<file path="src/rtl/mem_sched_pkg.sv">
// Shared constants and types for the 1024x8 dual-port memory scheduler:
// default widths, FSM state encoding and requester indices.
package mem_sched_pkg;

    localparam int ADDR_W_DEF = 10;
    localparam int DATA_W_DEF = 8;

    typedef enum logic {
        ST_CLEAR = 1'b0,
        ST_RUN   = 1'b1
    } state_t;

    localparam logic REQ0 = 1'b0;
    localparam logic REQ1 = 1'b1;

endpackage

</file>
<file path="src/rtl/mem_1024x8_dp_sched_rr_arb2.sv">
// Two-way round-robin arbiter. Grants are combinational; the pointer names the
// requester that wins a tie and moves to the other requester after every grant.
module rr_arb2
    import mem_sched_pkg::*;
(
    input  logic       clk,
    input  logic       reset,
    input  logic       en,
    input  logic [1:0] valid,
    output logic [1:0] grant,
    output logic       idx,
    output logic       any
);

    logic ptr;

    always_comb begin
        idx   = REQ0;
        any   = 1'b0;
        grant = 2'b00;
        if (en) begin
            case (valid)
                2'b01:   begin idx = REQ0; any = 1'b1; end
                2'b10:   begin idx = REQ1; any = 1'b1; end
                2'b11:   begin idx = ptr;  any = 1'b1; end
                default: begin idx = REQ0; any = 1'b0; end
            endcase
            if (any) begin
                grant = (idx == REQ1) ? 2'b10 : 2'b01;
            end
        end
    end

    always_ff @(posedge clk) begin
        if (reset) begin
            ptr <= REQ0;
        end else if (any) begin
            ptr <= ~idx;
        end
    end

endmodule

</file>
<file path="src/rtl/mem_1024x8_dp_sched.sv">
// Scheduler in front of a 1024x8 dual-port memory: optional zero-fill after reset,
// then independent round-robin arbitration of two writers and two readers.
module mem_1024x8_dp_sched
    import mem_sched_pkg::*;
#(
    parameter int ADDR_W         = ADDR_W_DEF,
    parameter int DATA_W         = DATA_W_DEF,
    parameter int CLEAR_ON_RESET = 1
) (
    input  logic                clk,
    input  logic                reset,
    input  logic [1:0]          rq_wvalid,
    output logic [1:0]          rq_wready,
    input  logic [2*ADDR_W-1:0] rq_waddr,
    input  logic [2*DATA_W-1:0] rq_wdata,
    input  logic [1:0]          rq_rvalid,
    output logic [1:0]          rq_rready,
    input  logic [2*ADDR_W-1:0] rq_raddr,
    output logic [1:0]          rq_rdvalid,
    output logic [DATA_W-1:0]   rq_rdata,
    output logic                init_done,
    output logic [ADDR_W-1:0]   mem_waddr,
    output logic [DATA_W-1:0]   mem_data_in,
    output logic                mem_wen,
    output logic [ADDR_W-1:0]   mem_raddr,
    output logic                mem_ren,
    output logic                mem_clk,
    input  logic [DATA_W-1:0]   mem_data_out,
    output state_t              fsm_state
);

    localparam logic [ADDR_W-1:0] CLR_LAST = '1;

    state_t            state, state_next;
    logic [ADDR_W-1:0] clr_cnt;
    logic              run_en;
    logic              wr_idx, wr_any, rd_idx, rd_any;
    logic [ADDR_W-1:0] wr_addr, rd_addr;
    logic [DATA_W-1:0] wr_data;
    logic [1:0]        rd_pend;
    logic              byp_flag;
    logic [DATA_W-1:0] byp_data;

    assign mem_clk   = clk;
    assign fsm_state = state;

    // Reset is folded into the enables so nothing is granted or written while it is held.
    assign run_en = (state == ST_RUN) && !reset;

    always_comb begin
        state_next = state;
        if (state == ST_CLEAR && clr_cnt == CLR_LAST) begin
            state_next = ST_RUN;
        end
    end

    always_ff @(posedge clk) begin
        if (reset) begin
            state     <= (CLEAR_ON_RESET != 0) ? ST_CLEAR : ST_RUN;
            clr_cnt   <= '0;
            init_done <= 1'b0;
        end else begin
            state <= state_next;
            if (state == ST_CLEAR) begin
                clr_cnt <= clr_cnt + 1'b1;
            end
            if (state == ST_RUN || (state == ST_CLEAR && clr_cnt == CLR_LAST)) begin
                init_done <= 1'b1;
            end
        end
    end

    rr_arb2 u_warb (
        .clk   (clk),
        .reset (reset),
        .en    (run_en),
        .valid (rq_wvalid),
        .grant (rq_wready),
        .idx   (wr_idx),
        .any   (wr_any)
    );

    rr_arb2 u_rarb (
        .clk   (clk),
        .reset (reset),
        .en    (run_en),
        .valid (rq_rvalid),
        .grant (rq_rready),
        .idx   (rd_idx),
        .any   (rd_any)
    );

    assign wr_addr = (wr_idx == REQ1) ? rq_waddr[2*ADDR_W-1:ADDR_W] : rq_waddr[ADDR_W-1:0];
    assign wr_data = (wr_idx == REQ1) ? rq_wdata[2*DATA_W-1:DATA_W] : rq_wdata[DATA_W-1:0];
    assign rd_addr = (rd_idx == REQ1) ? rq_raddr[2*ADDR_W-1:ADDR_W] : rq_raddr[ADDR_W-1:0];

    always_comb begin
        mem_wen     = 1'b0;
        mem_waddr   = '0;
        mem_data_in = '0;
        mem_ren     = 1'b0;
        mem_raddr   = '0;
        if (state == ST_CLEAR && !reset) begin
            mem_wen   = 1'b1;
            mem_waddr = clr_cnt;
        end else if (wr_any) begin
            mem_wen     = 1'b1;
            mem_waddr   = wr_addr;
            mem_data_in = wr_data;
        end
        if (rd_any) begin
            mem_ren   = 1'b1;
            mem_raddr = rd_addr;
        end
    end

    // The memory returns old data on a same-address collision, so the written
    // byte is captured here and substituted when the read data comes back.
    always_ff @(posedge clk) begin
        if (reset) begin
            rd_pend  <= 2'b00;
            byp_flag <= 1'b0;
            byp_data <= '0;
        end else begin
            rd_pend  <= rq_rready;
            byp_flag <= wr_any && rd_any && (wr_addr == rd_addr);
            byp_data <= wr_data;
        end
    end

    assign rq_rdvalid = reset ? 2'b00 : rd_pend;
    assign rq_rdata   = byp_flag ? byp_data : mem_data_out;

endmodule

</file>
<file path="config.mk">
export PLATFORM = ihp-sg13g2
export DESIGN_NAME = mem_1024x8_dp_sched
export DESIGN_NICKNAME = d
export VERILOG_FILES = /design/src/rtl/mem_sched_pkg.sv /design/src/rtl/mem_1024x8_dp_sched_rr_arb2.sv /design/src/rtl/mem_1024x8_dp_sched.sv
export SDC_FILE = /design/constraint.sdc
export NUM_CORES = 1
export LEC_CHECK = 0
export ABC_AREA = 1
export BUFFER_PORTS_ARGS = -buffer_cell sg13g2_buf_2
export CAP_MARGIN = 0
export CORE_MARGIN = 24
export CORE_UTILIZATION = 44
export CTS_BUF_LIST = sg13g2_buf_4
export DETAILED_ROUTE_END_ITERATION = 8
export GPL_TIMING_DRIVEN = 0
export HOLD_SLACK_MARGIN = 0.02
export PLACE_DENSITY = 0.8
export SKIP_LAST_GASP = 1
export SLEW_MARGIN = 20
export SYNTH_ARGS = -nofsm -noshare
export SYNTH_HDL_FRONTEND = slang
export SYNTH_SLANG_ARGS = --single-unit
</file>
<file path="constraint.sdc">
create_clock -name clk -period 2.2 [get_ports clk]
set_clock_uncertainty 0.15 [all_clocks]
set_input_delay 0.66 -clock clk [delete_from_list [all_inputs] [get_ports clk]]
set_output_delay 0.66 -clock clk [all_outputs]
set_load 0.02 [all_outputs]
</file>
==> results of run 1 <==
## synth_stat cells
cell      count  share of area (%)
nor2_2        1               0.29
nand2b_1     21                5.1
a21o_1        1               0.34
nor3_1       10                2.4
xor2_1        1               0.39
nand2_1      77                 15
nand3b_1      4                1.4
buf_4         2               0.78
a21oi_1      10                2.4
nand4_1       4                1.2
buf_1         9                1.8
mux2_1        8                3.9
nor2_1       58                 11
dfrbpq_1     25                 33
nand3_1      21                5.1
buf_2         8                2.0
tiehi         1               0.20
inv_1        34                5.0
nor2b_1       6                1.5
o21ai_1      27                6.6
## flip-flops by register name, indices dropped and copies added, names as in the netlist
| name | flops |
|---|---|
| byp_data | 8 |
| byp_flag | 1 |
| clr_cnt | 10 |
| fsm_state | 1 |
| init_done | 1 |
| rd_pend | 2 |
| u_rarb.ptr | 1 |
| u_warb.ptr | 1 |
## worst min-delay path: stages, from the launching register on
cell      delay [ns]
dfrbpq_1        0.19
a21oi_1         0.07
nor2_1          0.03
## layout make-up
cell class                      count  area, um^2  area share [%]
Buffer                             16         312            4.42
Clock buffer                        9         140            1.98
Clock inverter                      3        16.3           0.231
Inverter                           34         225            3.19
Multi-Input combinational cell    249        2290            32.4
Sequential cell                    25        1220            17.3
Tie cell                           25         181            2.57
Timing Repair Buffer              226        2680            37.9
## cell families after synthesis
group / count (synthesis)
multiplexers: 8
AO/OA/AOI/OAI: 38
AND/OR/NAND/NOR: 202
other: 1
XOR/XNOR: 1
flip-flops: 25
buffers and inverters: 53
## metal layers
| layer | vias up | share of wire (%) | global-route usage (%) |
|---|---|---|---|
| Metal5 | - | 0.18 | 0 |
| Metal4 | 2 | 15 | 2.27 |
| Metal3 | 323 | 41 | 16.5 |
| Metal2 | 1575 | 44 | 28.3 |
| Metal1 | 1543 | - | - |
## worst paths after layout
kind | startpoint | end | slack [ns]
worst min-delay path | u_rarb.ptr$_SDFFE_PP0P_ | u_rarb.ptr$_SDFFE_PP0P_ | 0.17
worst max register to register | fsm_state$_SDFFE_PP0P_ | byp_flag$_SDFF_PP0_ | -0.19
worst min register to register | u_rarb.ptr$_SDFFE_PP0P_ | u_rarb.ptr$_SDFFE_PP0P_ | 0.17
worst max-delay path | reset | mem_waddr[5] | -0.37
## metrics by stage
step	total power (uW)	instances	instance area, um^2
floorplan	726	352	4100
global placement	797	467	5140
detailed placement	804	482	5250
CTS	1090	578	6800
global route	1180	587	7060
finish	1140	587	7060
## power groups by stage
stage / Combinational (uW) / Clock [uW] / Sequential [uW]
after floorplan: 71.9 / 18.6 / 635
after global placement: 132 / 29.2 / 636
after detailed placement: 139 / 29.2 / 636
after CTS: 165 / 299 / 627
after global routing: 208 / 343 / 628
final: 192 / 320 / 628
## what timing repair did
action,CTS,global route
endpoints found under the setup margin,34,39
pin swaps,24,26
setup buffers,88,32
gates resized for setup,92,49
==> run summary, run 1 <==
Crit path depth = 12
clock transition at the registers of the reported paths = 0.06 ns
Max-Cap Viols = 0
CP bufs+invs = 7
Area Overhead vs Synth = 90.7%
largest family of logic cells by synthesized area = simple AND/OR/NAND/NOR gates
die height = 140 um
routed wl Metal4 = 2.54 mm
fill cell count = 229
commonest non-fill, non-tap cell in the layout = buf_2
initial antenna violation count = 0
Worst EP required = 1.39 ns
final setup fails = 33
Die X = 140 um
Synth Instances = 328
Metal2 wire length = 7.67 mm
IO Count = 117
clock insertion delay at the later pin of the skew report = 0.29 ns
synth unique cells = 20
final WL = 17.3 mm
Hold Slack = 0.171 ns
max-fanout violation count = 0
FP Rows = 23
worst hold path type = flip-flop to flip-flop
antenna-violating nets left = 0
Logic pwr share = 16.8%
CP max-delay cell = buf_2
IO buf count = 115
sequential share of power = 55.1%
#FFs+latches synth = 25
simple logic cell fraction of the synthesized area = 43.5%
wire per inst = 29.5 um
Vias = 3443
clock power share = 28.0%
worst slew pin tran = 0.253 ns
Pleak = 0.146 uW
pre-CTS WS = -0.751 ns
xor/xnor share of the synthesized area = 0.392%
vias in the first global route = 3229
Worst setup EP type = output pin
nets@finish = 656
TritonCTS clock tree = done
DR pass1 iterations = 5
P_sw = 256 uW
pin count of the biggest net entering global routing = 9
Pwr per Cell Area = 161 nW/um^2
worst stage delay on the critical path = 0.15 ns
synth warn = 1
Int Power = 883 uW
Mean Syn Cell Area = 11.3 um^2
Remaining Overflow, GRT = 0
crit share post-route = 117%
HPWL after detailed placement = 9.97 mm
placer congestion estimate = 0.617
Tapcells = 0
Die ar. = 19500 um^2
RSZ-0062 raised after global routing = true
core area = 7970 um^2
setup_tns = -8.41 ns
status = complete, but fails checks
post-synthesis sequential area ratio = 33.1%
Max Fclk = 0.389 GHz
worst-path maximum fanout = 8
DR vias/cell = 5.87
first-pass GRT wire length = 23.6 mm
# diodes = 0
critical path arrival = 1.76 ns
failing checks = setup timing
most frequent cells in the layout = buf_2 (115), buf_1 (80), nand2_1 (59)
Hold Vio Cnt, Final = 0
setup ws final = -0.370 ns
Switching Fraction = 22.5%
VDD IR max = 6.42 mV
Post-CTS Hold Buffers = 0
Min Clock Period, post-route = 2.57 ns
worst relative slew slack = 89.9%
worst-case reg-to-reg path depth = 25
CP startpoint kind = input pin
Crit path max-delay family = buffers and inverters
DR DRC count = 0
Hold Path Stages = 2
Post-Syn Area = 3700 um^2
Compound-Gate Fraction of Synth Area = 9.41%
multiplexer area fraction after synthesis = 3.92%
Final Max Tran Viols = 0
Core Util, Final = 88.6%
Starting Density = 46.5%
share of layout cells above drive strength 1 = 37.8%
Metal3 wire length = 7.09 mm
Total GRT Usage = 11.4%
critical-path cell list = buf_16, nor2_2, buf_1, nand3_1, buf_4, buf_2, buf_8, buf_16, nand2b_1, o21ai_1, o21ai_1, buf_2
CP Class = input pin to output pin
initial DRC count = 404
No activity file was read; power rests on OpenSTA's default activity.
==> inputs of run 2 (changes only) <==
==> constraint.sdc (replaced) <==
create_clock -name clk -period 2.2 [get_ports clk]
set_clock_uncertainty 0.15 [all_clocks]
set_input_delay 0.11 -clock clk [delete_from_list [all_inputs] [get_ports clk]]
set_output_delay 0.11 -clock clk [all_outputs]
set_load 0.02 [all_outputs]
==> run summary, run 2 (synthesis results as in run 1) <==
Die X = 140 um (unchanged)
Crit path max-delay family = buffers and inverters (unchanged)
Starting Density = 46.5% (unchanged)
Tapcells = 0 (unchanged)
Max Fclk = 0.486 GHz (was 0.389 GHz)
Hold Vio Cnt, Final = 0 (unchanged)
status = completed (was complete, but fails checks)
Remaining Overflow, GRT = 0 (unchanged)
FP Rows = 23 (unchanged)
core area = 7970 um^2 (unchanged)
CP startpoint kind = flip-flop (was input pin)
Pwr Total = 1070 uW (was 1140 uW)
Worst EP required = 1.94 ns (was 1.39 ns)
commonest non-fill, non-tap cell in the layout = buf_2 (unchanged)
clock insertion delay at the later pin of the skew report = 0.28 ns (was 0.29 ns)
first-pass GRT wire length = 17.8 mm (was 23.6 mm)
worst-case reg-to-reg path depth = 12 (was 25)
Hold Slack = 0.0542 ns (was 0.171 ns)
Core Util, Final = 68.5% (was 88.6%)
Switching Fraction = 20.3% (was 22.5%)
Final Max Tran Viols = 0 (unchanged)
Int Power = 857 uW (was 883 uW)
DR vias/cell = 5.07 (was 5.87)
fill cell count = 431 (was 229)
P_sw = 218 uW (was 256 uW)
hold endpoint = byp_flag$_SDFF_PP0_ (was u_rarb.ptr$_SDFFE_PP0P_)
share of layout cells above drive strength 1 = 27.1% (was 37.8%)
setup ws final = 0.144 ns (was -0.370 ns)
Die ar. = 19500 um^2 (unchanged)
Max-Cap Viols = 0 (unchanged)
die height = 140 um (unchanged)
critical-path cell list = inv_2, nor2_2, buf_2, buf_2, o21ai_1, buf_2, buf_1, buf_1, buf_2, o21ai_1, buf_2 (was buf_16, nor2_2, buf_1, nand3_1, buf_4, buf_2, buf_8, buf_16, nand2b_1, o21ai_1, o21ai_1, buf_2)
wire per inst = 23.7 um (was 29.5 um)
min-delay src = rq_waddr[15] (was u_rarb.ptr$_SDFFE_PP0P_)
area taken by multi-input logic gates = 2120 um^2 (was 2290 um^2)
max-fanout violation count = 0 (unchanged)
Vias = 2596 (was 3443)
HPWL after detailed placement = 9.91 mm (was 9.97 mm)
clock transition at the registers of the reported paths = 0.05 ns (was 0.06 ns)
DR DRC count = 0 (unchanged)
TritonCTS clock tree = done (unchanged)
max reg flops = 10 (unchanged)
final WL = 12.1 mm (was 17.3 mm)
worst stage delay on the critical path = 0.25 ns (was 0.15 ns)
IO Count = 117 (unchanged)
Biggest register = clr_cnt (unchanged)
Pleak = 0.188 uW (was 0.146 uW)
Area Overhead vs Synth = 47.5% (was 90.7%)
Worst R2R Setup Slack = 0.15 ns (was -0.19 ns)
CP bufs+invs = 8 (was 7)
worst-path maximum fanout = 8 (unchanged)
Logic pwr share = 14.5% (was 16.8%)
worst relative slew slack = 90.3% (was 89.9%)
Worst setup EP type = output pin (unchanged)
worst reg2reg path endpoint = byp_data[3]$_SDFF_PP0_ (was byp_flag$_SDFF_PP0_)
Worst path most repeated cell = buf_2
initial antenna violation count = 0 (unchanged)
Min Clock Period, post-route = 2.06 ns (was 2.57 ns)
critical path arrival = 1.80 ns (was 1.76 ns)
pin count of the biggest net entering global routing = 9 (unchanged)
CP max-delay cell = dfrbpq_1 (was buf_2)
initial DRC count = 120 (was 404)
Pwr per Cell Area = 197 nW/um^2 (was 161 nW/um^2)
RR Startpoint = fsm_state$_SDFFE_PP0P_ (unchanged)
pre-CTS WS = 0.176 ns (was -0.751 ns)
vias in the first global route = 2617 (was 3229)
DR pass1 iterations = 4 (was 5)
crit share post-route = 93.5% (was 117%)
IO buf count = 115 (unchanged)
worst slew pin tran = 0.244 ns (was 0.253 ns)
biggest regs = clr_cnt x10, byp_data x8, rd_pend x2 (unchanged)
final setup fails = 0 (was 33)
# diodes = 0 (unchanged)
antenna-violating nets left = 0 (unchanged)
Total GRT Usage = 8.41% (was 11.4%)
most frequent cells in the layout = buf_2 (127), nand2_1 (77), nor2_1 (58) (was buf_2 (115), buf_1 (80), nand2_1 (59))
CP Class = flip-flop to output pin (was input pin to output pin)
VDD IR max = 9.69 mV (was 6.42 mV)
placer congestion estimate = 0.634 (was 0.617)
worst hold path type = input pin to flip-flop (was flip-flop to flip-flop)
clock power share = 27.1% (was 28.0%)
nets@finish = 581 (was 656)
sequential share of power = 58.4% (was 55.1%)
Hold Path Stages = 5 (was 2)
RSZ-0062 raised after global routing = true (unchanged)
setup_tns = 0 ns (was -8.41 ns)
Register Area = 1220 um^2 (unchanged)
==> run 2: changes by cell type in the layout (fill, tap and decap cells not counted), sizes merged <==
cell         before  now
buf             251  159
dlygate4sd3       0   17
==> run 2: power by group through the flow <==
stage / Clock (uW) / Sequential (uW) / Combinational [uW]
finish: 291 / 628 / 156
floorplan: 18.6 / 635 / 67.2
global placement: 29.2 / 636 / 127
detailed placement: 29.2 / 636 / 134
global route: 322 / 627 / 171
CTS: 298 / 627 / 153
==> run 2: cell type report <==
class | instances | share of cell area, %
buffer | 19 | 3.06
clock buffer | 9 | 2.29
clock inverter | 3 | 0.299
inverter | 34 | 3.42
multi-input combinational | 249 | 38.8
sequential | 25 | 22.4
tie | 25 | 3.32
timing repair buffer | 148 | 26.4
==> run 2: repair_timing <==
action | CTS | global route
pin swaps | 1 | 0
setup endpoints to repair | 8 | 19
hold buffers | 17 | 0
endpoints found under the hold margin | 12 | 0
setup buffers | 2 | 0
gates resized for setup | 0 | 5
==> run 2: worst max-delay path by stage <==
| stage | depth (start not counted) | end | from |
|---|---|---|---|
| final | 11 | mem_waddr[8] | fsm_state$_SDFFE_PP0P_ |
| after detailed placement | 11 | mem_waddr[8] | fsm_state$_SDFFE_PP0P_ |
| after global placement | 8 | mem_waddr[8] | fsm_state$_SDFFE_PP0P_ |
| after CTS | 11 | mem_waddr[8] | fsm_state$_SDFFE_PP0P_ |
| after floorplan | 8 | mem_raddr[4] | fsm_state$_SDFFE_PP0P_ |
| after global routing | 11 | mem_waddr[8] | fsm_state$_SDFFE_PP0P_ |
==> run 2: tightest hold or removal path, delay by kind of cell <==
kind	cells	cell delay [ns]
compound gates	1	0.09
buf+inv	1	0.05
xor+xnor	1	0.09
simple gates	2	0.10
==> run 2: per-stage QoR <==
| stage | cell area, um^2 | cells |
|---|---|---|
| floorplan | 3880 | 352 |
| finish | 5460 | 512 |
| CTS | 5450 | 512 |
| detailed placement | 5030 | 482 |
| global placement | 4920 | 467 |
| global route | 5460 | 512 |
==> run 2: metal layers <==
| metal | share of wire, % | track usage, % | wire [um] | up-vias |
|---|---|---|---|---|
| Metal2 | 48 | 19.2 | 5870 | 1129 |
| Metal1 | - | - | - | 1394 |
| Metal4 | 2.6 | 0.189 | 321 | 4 |
| Metal5 | 0.091 | 0 | 11 | - |
| Metal3 | 49 | 14.7 | 5940 | 69 |
==> inputs of run 3 (changes only) <==
--- a/config.mk
+++ b/config.mk
@@ -5,16 +5,16 @@
 export SDC_FILE = /design/constraint.sdc
 export NUM_CORES = 1
 export LEC_CHECK = 0
-export ABC_AREA = 1
+export ABC_AREA = 0
 export BUFFER_PORTS_ARGS = -buffer_cell sg13g2_buf_2
 export CAP_MARGIN = 0
 export CORE_MARGIN = 24
-export CORE_UTILIZATION = 44
+export CORE_UTILIZATION = 43
 export CTS_BUF_LIST = sg13g2_buf_4
 export DETAILED_ROUTE_END_ITERATION = 8
 export GPL_TIMING_DRIVEN = 0
 export HOLD_SLACK_MARGIN = 0.02
-export PLACE_DENSITY = 0.8
+export PLACE_DENSITY = 0.81
 export SKIP_LAST_GASP = 1
 export SLEW_MARGIN = 20
 export SYNTH_ARGS = -nofsm -noshare
==> run summary, run 3 <==
status = completed (unchanged)
synth unique cells = 25 (was 20)
final setup fails = 0 (unchanged)
CP startpoint kind = flip-flop (unchanged)
#FFs+latches synth = 25 (unchanged)
Post-Syn Area = 3210 um^2 (was 3700 um^2)
CP max-delay cell = dfrbpq_1 (unchanged)
max-fanout violation count = 0 (unchanged)
FP Rows = 22 (was 23)
main flop type after synthesis = dfrbpq_1 (unchanged)
Min Clock Period, post-route = 2.06 ns (about the same)
Worst path most repeated cell = buf_2 (unchanged)
Core Util, Final = 70.5% (was 68.5%)
Biggest register = clr_cnt (unchanged)
Synth Instances = 199 (was 328)
Mean Syn Cell Area = 16.1 um^2 (was 11.3 um^2)
Synth area leaders = dfrbpq_1 (38%), mux2_1 (20%), xor2_1 (7.2%) (was dfrbpq_1 (33%), nand2_1 (15%), nor2_1 (11%))
Vias = 1944 (was 2596)
Worst EP required = 1.94 ns (about the same)
critical path arrival = 1.80 ns (about the same)
RSZ-0062 raised after global routing = true (unchanged)
most frequent cells in the layout = buf_2 (121), mux2_1 (35), dfrbpq_1 (25), tiehi (25), dlygate4sd3_1 (23) (was buf_2 (127), nand2_1 (77), nor2_1 (58))
share of the synthesized area in the top cell type = 38.1% (was 33.1%)
Final Max Tran Viols = 0 (unchanged)
setup_tns = 0 ns (unchanged)
most numerous cell in the Yosys netlist = mux2_1 (was nand2_1)
HPWL after detailed placement = 8.46 mm (was 9.91 mm)
most frequent cells after synthesis = mux2_1 (36), dfrbpq_1 (25), and2_1 (19) (was nand2_1 (77), nor2_1 (58), inv_1 (34))
Worst R2R Setup Slack = 0.15 ns (about the same)
post-synthesis sequential area ratio = 38.1% (was 33.1%)
Die ar. = 18100 um^2 (was 19500 um^2)
commonest non-fill, non-tap cell in the layout = buf_2 (unchanged)
DR pass1 iterations = 4 (unchanged)
Total GRT Usage = 7.98% (was 8.41%)
nets@finish = 455 (was 581)
Area Overhead vs Synth = 57.6% (was 47.5%)
Pwr per Cell Area = 209 nW/um^2 (was 197 nW/um^2)
Starting Density = 44.7% (was 46.5%)
antenna-violating nets left = 0 (unchanged)
worst hold path type = input pin to flip-flop (unchanged)
CP Class = flip-flop to output pin (unchanged)
Pwr Total = 1060 uW (was 1070 uW)
worst slew pin tran = 0.245 ns (was 0.244 ns)
vias in the first global route = 2047 (was 2617)
IO buf count = 115 (unchanged)
clock insertion delay at the later pin of the skew report = 0.27 ns (was 0.28 ns)
IO Count = 117 (unchanged)
biggest regs = clr_cnt x10, byp_data x8, rd_pend x2 (unchanged)
Die X = 134 um (was 140 um)
Remaining Overflow, GRT = 0 (unchanged)
wire per inst = 27.2 um (was 23.7 um)
DR DRC count = 0 (unchanged)
Max-Cap Viols = 0 (unchanged)
DR vias/cell = 5.04 (was 5.07)
TritonCTS clock tree = done (unchanged)
worst-path maximum fanout = 8 (unchanged)
share of layout cells above drive strength 1 = 35.2% (was 27.1%)
VDD IR max = 1.63 mV (was 9.69 mV)
Pleak = 0.174 uW (was 0.188 uW)
Hold Vio Cnt, Final = 0 (unchanged)
core area = 7190 um^2 (was 7970 um^2)
Tapcells = 0 (unchanged)
final WL = 10.5 mm (was 12.1 mm)
die height = 134 um (was 140 um)
placer congestion estimate = 0.630 (was 0.634)
synth warn = 1 (unchanged)
critical-path cell list = buf_8, buf_2, nor2b_2, buf_2, nand3b_1, buf_4, buf_1, mux2_1, and2_1, buf_2 (was inv_2, nor2_2, buf_2, buf_2, o21ai_1, buf_2, buf_1, buf_1, buf_2, o21ai_1, buf_2)
initial antenna violation count = 0 (unchanged)
clock transition at the registers of the reported paths = 0.05 ns (about the same)
worst stage delay on the critical path = 0.21 ns (was 0.25 ns)
largest area contributor in the netlist = dfrbpq_1 (unchanged)
# diodes = 0 (unchanged)
initial DRC count = 109 (was 120)
pin count of the biggest net entering global routing = 9 (unchanged)
worst relative slew slack = 90.2% (was 90.3%)
crit share post-route = 93.7% (was 93.5%)
Worst setup EP type = output pin (unchanged)
first-pass GRT wire length = 15.2 mm (was 17.8 mm)
max reg flops = 10 (unchanged)
Max Fclk = 0.485 GHz (was 0.486 GHz)
[run 3: timing repair]
item                                    4_1_cts  5_1_grt
endpoints found under the setup margin        8       22
resized for setup                             3        6
setup buffers                                 1        2
pin swaps                                     0        1
hold endpoints to repair                     15        0
hold buffers                                 23        0
[run 3: layer usage]
layer | vias up | global-route usage, % | wire length (um)
Metal2 | 874 | 19.5 | 5530
Metal4 | 0 | 0 | 234
Metal3 | 42 | 13.1 | 4740
Metal5 | - | 0 | 0
Metal1 | 1028 | - | -
[run 3: worst paths after layout]
| kind | startpoint | end | cells after the start |
|---|---|---|---|
| max | fsm_state$_SDFFE_PP0P_ | mem_raddr[9] | 10 |
| max reg2reg | fsm_state$_SDFFE_PP0P_ | byp_flag$_SDFF_PP0_ | 11 |
| min reg2reg | init_done$_SDFFE_PP0P_ | init_done$_SDFFE_PP0P_ | 2 |
| min | rq_rvalid[0] | byp_flag$_SDFF_PP0_ | 5 |
[run 3: power breakdown]
part	internal [uW]	total (uW)	switching (uW)
Clock	152	281	130
Sequential	625	629	4.43
Combinational	88.3	148	59.7
Total	865	1060	194
[run 3: cell families (layout without fill, tap and decap cells)]
family                    after synthesis  after routing  synth area share [%]
xor gates and xnor gates               19             19                  8.58
muxes                                  36             36                  20.3
AOI/OAI and AO/OA                      15             15                  4.90
and+or+nand+nor                        77             77                  21.7
DFF                                    25             25                  38.1
other                                   1             25                 0.226
buffers and inverters                  26            189                  6.16
[run 3: area by class of cell]
type,count,area [um^2]
Timing Repair Buffer,151,1530
Sequential cell,25,1220
Buffer,12,122
Fill cell,342,2120
Clock inverter,3,16.3
Inverter,14,76.2
Multi-Input combinational cell,147,1790
Clock buffer,9,125
Tie cell,25,181
[run 3: per-stage QoR]
| stage | hold slack, ns | area [um^2] | std cells | setup slack (ns) |
|---|---|---|---|---|
| 2_1_floorplan | 0.0505 | 3390 | 223 | 0.624 |
| 3_3_place_gp | 0.0928 | 4430 | 338 | 0.462 |
| 3_5_place_dp | 0.0894 | 4510 | 349 | 0.0170 |
| 4_1_cts | 0.0519 | 5030 | 384 | -0.00974 |
| 5_1_grt | 0.0660 | 5060 | 386 | -0.0172 |
| 6_report | 0.0635 | 5060 | 386 | 0.140 |
[run 3: worst max-delay path, delay by kind of cell (launching register included)]
kind          cells  cell delay [ns]
buf+inv           6             0.71
simple gates      3             0.39
mux               1             0.19
flops             1             0.21
